--- config.mk ---
export PLATFORM = ihp-sg13g2
export DESIGN_NAME = pll_reset_sequencer
export DESIGN_NICKNAME = d
export VERILOG_FILES = /design/src/rtl/pll_reset_sequencer.sv
export SDC_FILE = /design/constraint.sdc
export NUM_CORES = 1
export LEC_CHECK = 0
export ABC_AREA = 0
export BUFFER_PORTS_ARGS = -buffer_cell sg13g2_buf_2
export CORE_MARGIN = 35
export CORE_UTILIZATION = 23
export CTS_CLUSTER_SIZE = 8
export DETAILED_ROUTE_END_ITERATION = 6
export PLACE_DENSITY = 0.42
export RECOVER_POWER = 25
export SYNTH_ARGS = -nofsm -noshare
export SYNTH_HDL_FRONTEND = slang
export SYNTH_SLANG_ARGS = --single-unit
export TNS_END_PERCENT = 10
--- constraint.sdc ---
create_clock -name clk_in -period 2.45 [get_ports clk_in]
set_input_delay 0.3675 -clock clk_in [delete_from_list [all_inputs] [get_ports clk_in]]
set_output_delay 0.3675 -clock clk_in [all_outputs]
set_load 0.02 [all_outputs]
--- src/rtl/pll_reset_sequencer.sv ---
// pll_reset_sequencer: synchronizes and qualifies the PLL lock status, pulses the
// PLL reset, then releases the core reset and, after a gap, the peripheral reset.
// Any loss of lock pulls every downstream reset low and restarts the sequence.
// Optional feature: define PLL_RESET_SEQ_WATCHDOG_EN to add a WAIT_LOCK timeout
// that re-pulses the PLL reset and sets a sticky lock_timeout flag.
module pll_reset_sequencer #(
  parameter int PLL_RST_CYCLES     = 8,
  parameter int LOCK_STABLE_CYCLES = 16,
  parameter int STAGE_GAP          = 4,
  parameter int LOCK_TIMEOUT       = 1024,
  parameter int CNT_W              = 8
) (
  input  logic             clk_in,
  input  logic             resetn,
  input  logic             locked,
  output logic             pll_rst_req,
  output logic             core_rst_n,
  output logic             periph_rst_n,
  output logic             ready,
  output logic [CNT_W-1:0] loss_count,
  output logic             lock_timeout
);

  localparam int MAX_AB     = (PLL_RST_CYCLES > LOCK_STABLE_CYCLES) ? PLL_RST_CYCLES
                                                                    : LOCK_STABLE_CYCLES;
  localparam int MAX_CYCLES = (MAX_AB > STAGE_GAP) ? MAX_AB : STAGE_GAP;
  localparam int SEQ_W      = $clog2(MAX_CYCLES + 1);

  // Counter values seen on the last cycle of each timed phase.
  localparam logic [SEQ_W-1:0] PLL_LAST    = SEQ_W'(PLL_RST_CYCLES - 1);
  localparam logic [SEQ_W-1:0] STABLE_LAST = SEQ_W'(LOCK_STABLE_CYCLES - 1);
  localparam logic [SEQ_W-1:0] GAP_LAST    = SEQ_W'(STAGE_GAP - 1);

  typedef enum logic [1:0] {
    PLL_RST   = 2'd0,
    WAIT_LOCK = 2'd1,
    REL_CORE  = 2'd2,
    RUN       = 2'd3
  } state_t;

  state_t           state;
  state_t           next_state;
  logic [SEQ_W-1:0] cnt;
  logic [SEQ_W-1:0] cnt_next;
  logic             locked_meta;
  logic             locked_s;
  logic             lock_lost;

`ifdef PLL_RESET_SEQ_WATCHDOG_EN
  localparam int              WD_W    = $clog2(LOCK_TIMEOUT + 1);
  localparam logic [WD_W-1:0] WD_LAST = WD_W'(LOCK_TIMEOUT - 1);

  logic [WD_W-1:0] wd_cnt;
  logic            wd_expired;
`endif

  // Two-flop synchronizer bringing the asynchronous lock status into clk_in.
  always_ff @(posedge clk_in) begin
    if (!resetn) begin
      locked_meta <= 1'b0;
      locked_s    <= 1'b0;
    end else begin
      locked_meta <= locked;
      locked_s    <= locked_meta;
    end
  end

  // Next-state and shared phase counter; the counter restarts on every state change.
  always_comb begin
    next_state = state;
    lock_lost  = 1'b0;
`ifdef PLL_RESET_SEQ_WATCHDOG_EN
    wd_expired = 1'b0;
`endif
    case (state)
      PLL_RST: begin
        if (cnt == PLL_LAST) next_state = WAIT_LOCK;
      end
      WAIT_LOCK: begin
        if (locked_s && (cnt == STABLE_LAST)) begin
          next_state = REL_CORE;
        end
`ifdef PLL_RESET_SEQ_WATCHDOG_EN
        else if (wd_cnt == WD_LAST) begin
          next_state = PLL_RST;
          wd_expired = 1'b1;
        end
`endif
      end
      REL_CORE: begin
        // Lock loss outranks the end of the stage gap.
        if (!locked_s) begin
          next_state = PLL_RST;
          lock_lost  = 1'b1;
        end else if (cnt == GAP_LAST) begin
          next_state = RUN;
        end
      end
      RUN: begin
        if (!locked_s) begin
          next_state = PLL_RST;
          lock_lost  = 1'b1;
        end
      end
      default: next_state = PLL_RST;
    endcase

    cnt_next = cnt;
    if (next_state != state) begin
      cnt_next = '0;
    end else begin
      case (state)
        PLL_RST, REL_CORE: cnt_next = cnt + 1'b1;
        WAIT_LOCK:         cnt_next = locked_s ? (cnt + 1'b1) : '0;
        default:           cnt_next = '0;
      endcase
    end
  end

  // State register plus outputs decoded from the next state so they move with it.
  always_ff @(posedge clk_in) begin
    if (!resetn) begin
      state        <= PLL_RST;
      cnt          <= '0;
      pll_rst_req  <= 1'b1;
      core_rst_n   <= 1'b0;
      periph_rst_n <= 1'b0;
      ready        <= 1'b0;
      loss_count   <= '0;
    end else begin
      state        <= next_state;
      cnt          <= cnt_next;
      pll_rst_req  <= (next_state == PLL_RST);
      core_rst_n   <= (next_state == REL_CORE) || (next_state == RUN);
      periph_rst_n <= (next_state == RUN);
      ready        <= (next_state == RUN);
      if (lock_lost && (loss_count != {CNT_W{1'b1}})) begin
        loss_count <= loss_count + 1'b1;
      end
    end
  end

`ifdef PLL_RESET_SEQ_WATCHDOG_EN
  // Watchdog measures time spent in WAIT_LOCK and latches a sticky expiry flag.
  always_ff @(posedge clk_in) begin
    if (!resetn) begin
      wd_cnt       <= '0;
      lock_timeout <= 1'b0;
    end else begin
      if ((state == WAIT_LOCK) && (next_state == WAIT_LOCK)) begin
        wd_cnt <= wd_cnt + 1'b1;
      end else begin
        wd_cnt <= '0;
      end
      if (wd_expired) begin
        lock_timeout <= 1'b1;
      end
    end
  end
`else
  // Without the watchdog the flag can never be set (the comparison is constant false).
  assign lock_timeout = (LOCK_TIMEOUT < 0);
`endif

endmodule

Yosys cells after proc, flatten, opt, wreduce, memory -nomap -nowiden
Index checks and enable logic that the tools add are counted.

Input port bits: 3. Output and inout port bits: 13. Flip-flop bits (word level): 20.

Equality and inequality tests: 10. Reductions and logical operators: 8. Multiplexer cells: 10. Add/sub/neg operators: 2. Bitwise operators: 1.

Operators by type and width (count): $mux W2 (5); $pmux W5 S2 (1); $add A8 B1 Y8 const B (1); $eq A2 B2 Y1 const B (4); $ne A8 B8 Y1 const B (1); $pmux W2 S4 (1); $reduce_or A2 Y1 (3); $add A5 B1 Y5 const B (1); $eq A5 B2 Y1 const B (1); $eq A5 B3 Y1 const B (1); $eq A5 B4 Y1 const B (1); $mux W5 (1); $logic_not A2 Y1 (2); $eq A2 B1 Y1 const B (1); $logic_and A1 B1 Y1 (2); $mux W1 (2); $ne A2 B2 Y1 (1); $logic_or A1 B1 Y1 (1); $not A1 Y1 (1).

Longest topological paths before layout
Gate-level depths: netlist of run 1.

Depth after elaboration: 6. Gate-level depth with buffers: 4.

Worst setup path after synthesis of run 1
No wires, ideal clock.

Kind: flip-flop to flip-flop. Start: register loss_count[2]. End: register loss_count[6]. Buffers on the path: 0. Stages on the path, launching flop included: 5. Library setup time: 0.125 ns. Period minus slack after synthesis: 0.948 ns. Setup slack: 1.502 ns. Data required time: 2.325 ns. Arrival: 0.823 ns. Path through: dfrbpq_1 -> and4_1 -> and4_2 -> and3_1 -> nor3_2.

Word-level cells in the longest chain between the ends: 2. Elaborated cells on any way between the ends: 3. Those cells by class: 1 x add/sub; 1 x eq/ne; 1 x reduce/logical.

Ends and longest elaborated chain: start: declaration (line 20) `output logic [CNT_W-1:0] loss_count,`; start signal: assignment (line 138) `loss_count <= loss_count + 1'b1;`; parallel branches: the longest is 2 deep, another holds $add A8 B1 Y8.

Several ways; the timed one is not identified. A chain may end at the register's enable or synchronous reset.

==> impl_metrics.toml, run 1 <==
[timing]
fmax_ghz = 0.946
post-route-period-util = 0.431
drv_fanout = 0
tightestPinTransition_ns = 0.275
slew_viol_final = 0
hold_viol_final = 0
slew-limit-headroom = 0.890
fin_worst_skew_ns = 0.00286
fin_setup_tns_ns = 0
setup_viol = 0
rsz0062_at_grt = "false"
period_minus_slack_ns = 1.06

[clock_tree]
clock_latency_ns = 0.19
hold_buffers = 0
cts_max_path_buffers = 2
cts_num_sinks = 19
postCtsSetupRepairBufs = 0
cts_tree = "built"
cts_root_buffer = "buf_4"
cts_buffers = 5
htree_levels = 2
path_clk_slew_ns = 0.04
ctsResizeCount = 0

[final_layout]
areaGrowthSynthToFinish_pct = 19.2
register_area_um2 = 931
final_nets = 142
fin_util = 0.285
drive_gt1_frac = 0.159
antenna-diode-count = 0
nFillCells = 504
layout.cells.non_filler = 138
fin_area_um2 = 2040
layout_common_cells = "dfrbpq_1 (19), tiehi (19), buf_2 (12)"
multi_input_area_um2 = 709

[setup_path]
worst_setup_path_end_kind = "primary output"
crit_fanout = 6
crit_type = "reg -> out"
r2r-start = "loss_count[2]"
critPathTopFamily = "buffers and inverters"
worstRegToRegCells = 4
r2r_slack_ns = 1.48
path_cells = "buf_1, buf_2"
slowest_stage = "dfrbpq_1"
cp-start-kind = "register"
worst-path-buf-inv = 2
arrival_ns = 0.69
reg2reg_to = "loss_count[6]"
worstPathRequired_ns = 2.08
cp_slowest_stage_delay_ns = 0.23

[global_route]
grt_max_degree = 9
antenna_found_initial = 0
grt_pass1_wl_mm = 4.72
globalRouteOverflowTotal = 0
first_global_vias = 791
grt_use_total = 0.0180

[power_and_ir_drop]
p_int_w = 0.000505
power.switching_w = 0.0000820
power.share.sequential = 0.727
leakage_nw = 321
p_per_area_nw_per_um2 = 288
peakVddDrop_mv = 1.32
power_frac_comb = 0.028
swShare = 0.140
clkPwrFrac = 0.244

[place]
io_buffers = 14
post-place-cells = 132
place_area_um2 = 1970
place_hpwl_mm = 2.47
gp_congestion = 0.487

[yosys]
yosysSeqAreaShare = 0.544
yosys_warnings = 1
avgSynthCellArea_um2 = 17.1
synth_cells = 100
synth_seq_cells = 19
synth_area_um2 = 1710
ys_types = 29

[detailed_routing]
vias_per_cell = 5.18
wl_per_cell_um = 22.0
drc = 0
num_vias = 715
drt_iter0_drc = 13
antenna_left = 0
first_pass_iters = 2
routed_wl_mm = 3.03

[worst_hold_path]
worstHoldStart = "locked_meta"
worstHoldPathCells = 1
whs_endpoint = "locked_s"
hp-class = "reg -> reg"

[run_status]
status = "finished, final reports clean"

[die]
start_util = 0.239
die-area_um2 = 24400
n_tap_cell = 0
die_h_um = 156
core_um2 = 7150
rows = 22
die_w_um = 156
ios = 16

[run]
cap_violations = 0
[state kept, by name, indices dropped and copies added (netlist names)]
| register | flops |
|---|---|
| cnt | 5 |
| locked_meta | 1 |
| locked_s | 1 |
| loss_count | 8 |
| pll_rst_req | 1 |
| ready | 1 |
| state | 2 |
[Yosys cell counts (all sizes together)]
library cell / number / area (um^2)
buf: 2 / 14.5
and2: 5 / 45.4
nor2b: 3 / 30.8
mux2: 1 / 18.1
nand3b: 1 / 12.7
nor2: 11 / 83.5
and4: 4 / 59.9
dfrbpq: 19 / 931
o21ai: 5 / 45.4
and3: 1 / 12.7
xor2: 1 / 14.5
nand2: 7 / 54.4
nand2b: 2 / 18.1
nor3: 7 / 70.8
a221oi: 2 / 29.0
nand3: 2 / 18.1
nor4: 1 / 21.8
tiehi: 1 / 7.26
inv: 7 / 38.1
xnor2: 4 / 58.1
tielo: 1 / 7.26
nand4: 1 / 10.9
a21oi: 10 / 90.7
or2: 2 / 18.1
[worst register-to-register path, stage by stage, from the launching register on]
cell      delay (ns)
dfrbpq_1        0.24
and4_1          0.20
and4_2          0.23
and3_1          0.15
nor3_2          0.03
[metrics by stage]
stage,total power [W],setup WS [ns],hold slack (ns)
after global routing,0.000610,1.34,0.273
after global placement,0.000449,1.45,0.268
final,0.000587,1.39,0.261
after detailed placement,0.000449,1.43,0.253
after floorplan,0.000444,1.50,0.249
after CTS,0.000594,1.38,0.263
[cell type report]
cell class,count,area share
inverters,7,0.0187
repair buffers,16,0.0676
tie cells,20,0.0712
multi-input cells,70,0.348
flip-flops and latches,19,0.456
clock inverters,1,0.00267
clock buffers,5,0.0356
[kinds of logic (layout without fill, tap and decap cells)]
kind of cell              after synthesis  after routing  share of synthesized area
and+or+nand+nor                        47             47                      0.267
DFF                                    19             19                      0.544
AOI/OAI and AO/OA                      17             17                     0.0965
buffers and inverters                   9             29                     0.0308
xor gates and xnor gates                5              5                     0.0424
other                                   2             20                    0.00848
muxes                                   1              1                     0.0106
[how the worst max path moves through the flow]
stage / start / endpoint / slack, ns / depth (start not counted)
6_report: state[1] / core_rst_n / 1.39 / 2
5_1_grt: state[1] / core_rst_n / 1.34 / 2
4_1_cts: state[1] / core_rst_n / 1.38 / 2
3_5_place_dp: resetn / loss_count[4] / 1.43 / 5
3_3_place_gp: resetn / loss_count[4] / 1.45 / 5
2_1_floorplan: loss_count[2] / loss_count[6] / 1.50 / 4
[power by group through the flow]
stage	sequential [W]	combinational [W]	clock, W
6_report	0.000427	0.0000167	0.000143
5_1_grt	0.000427	0.0000194	0.000163
4_1_cts	0.000427	0.0000168	0.000150
3_5_place_dp	0.000432	0.0000167	0
3_3_place_gp	0.000432	0.0000163	0
2_1_floorplan	0.000431	0.0000127	0
[metal layers]
metal   vias to the layer above  part of all wire  routed length (um)  track usage
Metal1                      411                 -                   -            -
Metal2                      304              0.55                1680       0.0436
Metal3                        0              0.45                1350       0.0297
Metal4                        0                 0                   0            0
Metal5                        -                 0                   0            0
(Power assumes the default switching activity.)
==> run 2: changes to the inputs <==
- clock period: 2.45 -> 1.1 ns (I/O delays scaled with it)
==> run 2 against run 1 <==
Effect of this change: flip-flop and latch count stayed put; sequential power is 120% higher; utilization hardly changed; worst hold slack worse by 0.13 ns; routed wire length is 0.16% higher; first-iteration DRC count is 15% higher.
==> impl_metrics.toml, run 2 (synthesis gave the netlist of run 1 again) <==
[run_status]
status = "finished, final reports clean"

[place]
io_buffers = 14
post-place-cells = 132
place_hpwl_mm = 2.43
pre_cts_ws_ns = 0.154
gp_congestion = 0.487

[clock_tree]
hold_buffers = 0
ctsResizeCount = 0
cts_buffers = 5
htree_levels = 2
cts_root_buffer = "buf_4"
cts_num_sinks = 19
clock_latency_ns = 0.19
cts_max_path_buffers = 2
cts_tree = "built"
postCtsSetupRepairBufs = 0
path_clk_slew_ns = 0.04

[detailed_routing]
route.metal3.wl_mm = 1.42
drc = 0
routed_wl_mm = 3.04
num_vias = 748
vias_per_cell = 5.42
wl_per_cell_um = 22.0
first_pass_iters = 4
dr_wl_metal4_um = 10
antenna_left = 0
wl_metal2_mm = 1.61
drt_iter0_drc = 15

[final_layout]
layout.cells.non_filler = 138
largest_reg_flops = 8
antenna-diode-count = 0
reg_top3 = "loss_count: 8 flops, cnt: 5 flops, state: 2 flops"
final_nets = 142
drive_gt1_frac = 0.145
fin_util = 0.285
areaGrowthSynthToFinish_pct = 19.1
layout_common_cells = "dfrbpq_1 (19), tiehi (19), a21oi_1 (10), nor2_1 (10), buf_2 (9)"
nFillCells = 492
regMostFlops = "loss_count"

[setup_path]
crit_type = "reg -> reg"
slowest_stage = "dfrbpq_1"
cp-start-kind = "register"
worst_setup_path_end_kind = "register"
worstPathRequired_ns = 1.16
cp_slowest_stage_delay_ns = 0.23
arrival_ns = 1.02
crit_fanout = 5
path_cells = "and4_1, a21oi_1, a221oi_1, nor3_1"

[global_route]
globalRouteOverflowTotal = 0
gr-usage-metal3 = 0.0304
metal2_usage = 0.0417
first_global_vias = 795
antenna_found_initial = 0
grt_max_degree = 9
busiest_layer = "Metal2"
grt_use_total = 0.0178
grt_pass1_wl_mm = 4.72
grtUsagemetal4 = 0

[timing]
fmax_ghz = 1.04
fin_ws_ns = 0.142
slew-limit-headroom = 0.895
fin_worst_skew_ns = 0.00571
rsz0062_at_grt = "false"
drv_fanout = 0
post-route-period-util = 0.871
setup_viol = 0
fin_setup_tns_ns = 0
hold_viol_final = 0
tightestPinTransition_ns = 0.262
slew_viol_final = 0
period_minus_slack_ns = 0.958

[die]
core_um2 = 7150
n_tap_cell = 0
ios = 16
start_util = 0.239
die-area_um2 = 24400
rows = 22
die_w_um = 156
die_h_um = 156

[power_and_ir_drop]
power.share.sequential = 0.724
clkPwrFrac = 0.248
leakage_nw = 323
power_frac_comb = 0.029
power.switching_w = 0.000190
peakVddDrop_mv = 2.80
p_int_w = 0.00112
p_per_area_nw_per_um2 = 645
swShare = 0.144

[worst_hold_path]
hp-class = "in -> reg"

[run]
cap_violations = 0
==> run 2: cell types whose count changed in the layout (fill, tap and decap cells not counted) <==
cell	previous run	this run
buf_1	4	7
nand2_2	0	1
nand2_1	7	6
buf_2	12	9
==> run 2: cell type report <==
cell class	count	area (um^2)	area share
clock inverters	1	5.44	0.00267
repair buffers	16	132	0.0650
flip-flops and latches	19	931	0.457
inverters	7	38.1	0.0187
tie cells	20	145	0.0712
multi-input cells	70	713	0.350
clock buffers	5	72.6	0.0356
==> run 2: final timing paths <==
check	from	endpoint	cells after the start	slack (ns)
max	cnt[2]	cnt[4]	4	0.14
min	locked	locked_meta	2	0.13
max reg2reg	cnt[2]	cnt[4]	4	0.14
min reg2reg	locked_meta	locked_s	1	0.27
==> run 2: power by group through the flow <==
stage / clock network [W] / logic, W / registers (W)
floorplan: 0 / 0.0000283 / 0.000960
global placement: 0 / 0.0000376 / 0.000963
detailed placement: 0 / 0.0000373 / 0.000963
CTS: 0.000339 / 0.0000376 / 0.000952
global route: 0.000370 / 0.0000441 / 0.000951
finish: 0.000326 / 0.0000381 / 0.000952
==> run 2: metal layers <==
| metal | up-vias | part of all wire |
|---|---|---|
| Metal5 | - | 0 |
| Metal2 | 330 | 0.53 |
| Metal1 | 414 | - |
| Metal4 | 0 | 0.0033 |
| Metal3 | 4 | 0.47 |
==> run 2: critical path: cells and delay by family, from the launching register on <==
| kind | cells | cell delay (ns) |
|---|---|---|
| and+or+nand+nor | 2 | 0.32 |
| DFF | 1 | 0.23 |
| AOI/OAI and AO/OA | 2 | 0.29 |
==> run 2: per-stage QoR <==
step                hold WS [ns]  area, um^2  power (W)
finish                     0.128        2040    0.00132
global route               0.119        2040    0.00137
CTS                        0.121        2050    0.00133
detailed placement         0.275        1970    0.00100
global placement           0.283        1970    0.00100
floorplan                  0.249        1840   0.000989
==> run 3: changes to the inputs <==
- MAX_ROUTING_LAYER: unset -> Metal4
==> run 3 against run 2 <==
Effect of this change: critical path depth stayed put; clock power hardly changed; total power shrank 0.11%; utilization unchanged; non-clock buffer count unchanged; routed wire length stayed put; fmax is essentially flat; clock skew is essentially flat; critical endpoint is now loss_count[6]; die area unchanged; register-to-register slack is essentially flat; final cell count unchanged; combinational power about the same.
==> impl_metrics.toml, run 3 (synthesis gave the netlist of run 1 again) <==
[final_layout]
layout_common_cells = "dfrbpq_1 (19), tiehi (19), a21oi_1 (10), nor2_1 (10), buf_2 (9)"
areaGrowthSynthToFinish_pct = 19.1
antenna-diode-count = 0
drive_gt1_frac = 0.145
reg_top3 = "loss_count: 8 flops, cnt: 5 flops, state: 2 flops"
final_nets = 142
layout.cells.non_filler = 138
largest_reg_flops = 8
regMostFlops = "loss_count"

[detailed_routing]
num_vias = 762
antenna_left = 0
routed_wl_mm = 3.04
maxUsedRoutingLayer = "Metal4"
wl_metal2_mm = 1.59
drt_iter0_drc = 12
first_pass_iters = 3
wl_per_cell_um = 22.0
vias_per_cell = 5.52
route.metal3.wl_mm = 1.44
dr_wl_metal4_um = 10
drc = 0

[timing]
fin_setup_tns_ns = 0
hold_viol_final = 0
post-route-period-util = 0.870
setup_viol = 0
fmax_ghz = 1.04
slew_viol_final = 0
drv_fanout = 0
rsz0062_at_grt = "false"
period_minus_slack_ns = 0.957
fin_worst_skew_ns = 0.00574
slew-limit-headroom = 0.898
tightestPinTransition_ns = 0.255

[setup_path]
cp-start-kind = "register"
crit_fanout = 7
reg2reg_to = "loss_count[6]"
r2r-start = "loss_count[2]"
cp_slowest_stage_delay_ns = 0.25
r2r_slack_ns = 0.14
crit_type = "reg -> reg"
worstRegToRegCells = 4
critPathLaunch = "loss_count[2]"
arrival_ns = 1.03
slowest_stage = "dfrbpq_1"
worstPathRequired_ns = 1.17
worst_setup_path_end_kind = "register"
critPathTopFamily = "simple AND/OR/NAND/NOR gates"
path_cells = "and4_1, and4_2, and3_1, nor3_2"
worst-path-buf-inv = 0

[worst_hold_path]
whs_endpoint = "locked_meta"
worstHoldStart = "locked"
worstHoldPathCells = 2
hp-class = "in -> reg"

[die]
die-area_um2 = 24400
die_h_um = 156
ios = 16
rows = 22
core_um2 = 7150
start_util = 0.239
die_w_um = 156
n_tap_cell = 0

[clock_tree]
path_clk_slew_ns = 0.04
cts_max_path_buffers = 2
cts_buffers = 5
htree_levels = 2
cts_tree = "built"
ctsResizeCount = 0
clock_latency_ns = 0.19
cts_num_sinks = 19
hold_buffers = 0
postCtsSetupRepairBufs = 0
cts_root_buffer = "buf_4"

[place]
gp_congestion = 0.600
post-place-cells = 132
io_buffers = 14
place_hpwl_mm = 2.43

[power_and_ir_drop]
leakage_nw = 323
p_per_area_nw_per_um2 = 645
peakVddDrop_mv = 2.77

[global_route]
grt_max_degree = 9
grt_pass1_wl_mm = 4.71
grt_use_total = 0.0244
first_global_vias = 797
globalRouteOverflowTotal = 0
antenna_found_initial = 0

[run_status]
status = "finished, final reports clean"

[run]
cap_violations = 0
## run 3: cell counts in the layout (fill, tap and decap cells not counted)
Identical to the previous run, type by type.
## run 3: how the worst max path moves through the flow
stage,slack [ns],endpoint,cells past startpoint
after floorplan,0.15,loss_count[6],4
after global placement,0.14,cnt[3],4
after detailed placement,0.15,cnt[3],4
after CTS,0.14,cnt[4],4
after global routing,0.07,cnt[3],4
final,0.14,loss_count[6],4
## run 3: cell type report
type / instances / area (um^2)
tie: 20 / 145
clock inverter: 1 / 5.44
clock buffer: 5 / 72.6
timing repair buffer: 16 / 132
multi-input combinational: 70 / 713
sequential: 19 / 931
inverter: 7 / 38.1
fill: 492 / 5110
## run 3: power breakdown
group	total, W	switching, W	internal [W]
clock network	0.000324	0.000154	0.000170
registers	0.000952	0.00000902	0.000943
logic	0.0000379	0.0000251	0.0000128
## run 3: through the flow
| step | utilization | hold slack [ns] | total power (W) | worst slack, ns | cell area [um^2] |
|---|---|---|---|---|---|
| floorplan | - | 0.249 | 0.000989 | 0.152 | 1840 |
| global placement | 0.276 | 0.283 | 0.00100 | 0.140 | 1970 |
| CTS | 0.286 | 0.121 | 0.00133 | 0.140 | 2050 |
| global route | 0.285 | 0.119 | 0.00136 | 0.0682 | 2040 |
| finish | 0.285 | 0.128 | 0.00131 | 0.143 | 2040 |
| detailed placement | 0.276 | 0.275 | 0.00100 | 0.154 | 1970 |
## run 3: per-layer routing
| metal | up-vias | GRT usage |
|---|---|---|
| Metal1 | 412 | - |
| Metal3 | 4 | 0.0308 |
| Metal4 | 0 | 0 |
| Metal5 | - | - |
| Metal2 | 346 | 0.0408 |
## run 3: worst register-to-register path: stages (launching register included)
cell	delay, ns
dfrbpq_1	0.25
and4_1	0.21
and4_2	0.22
and3_1	0.14
nor3_2	0.03
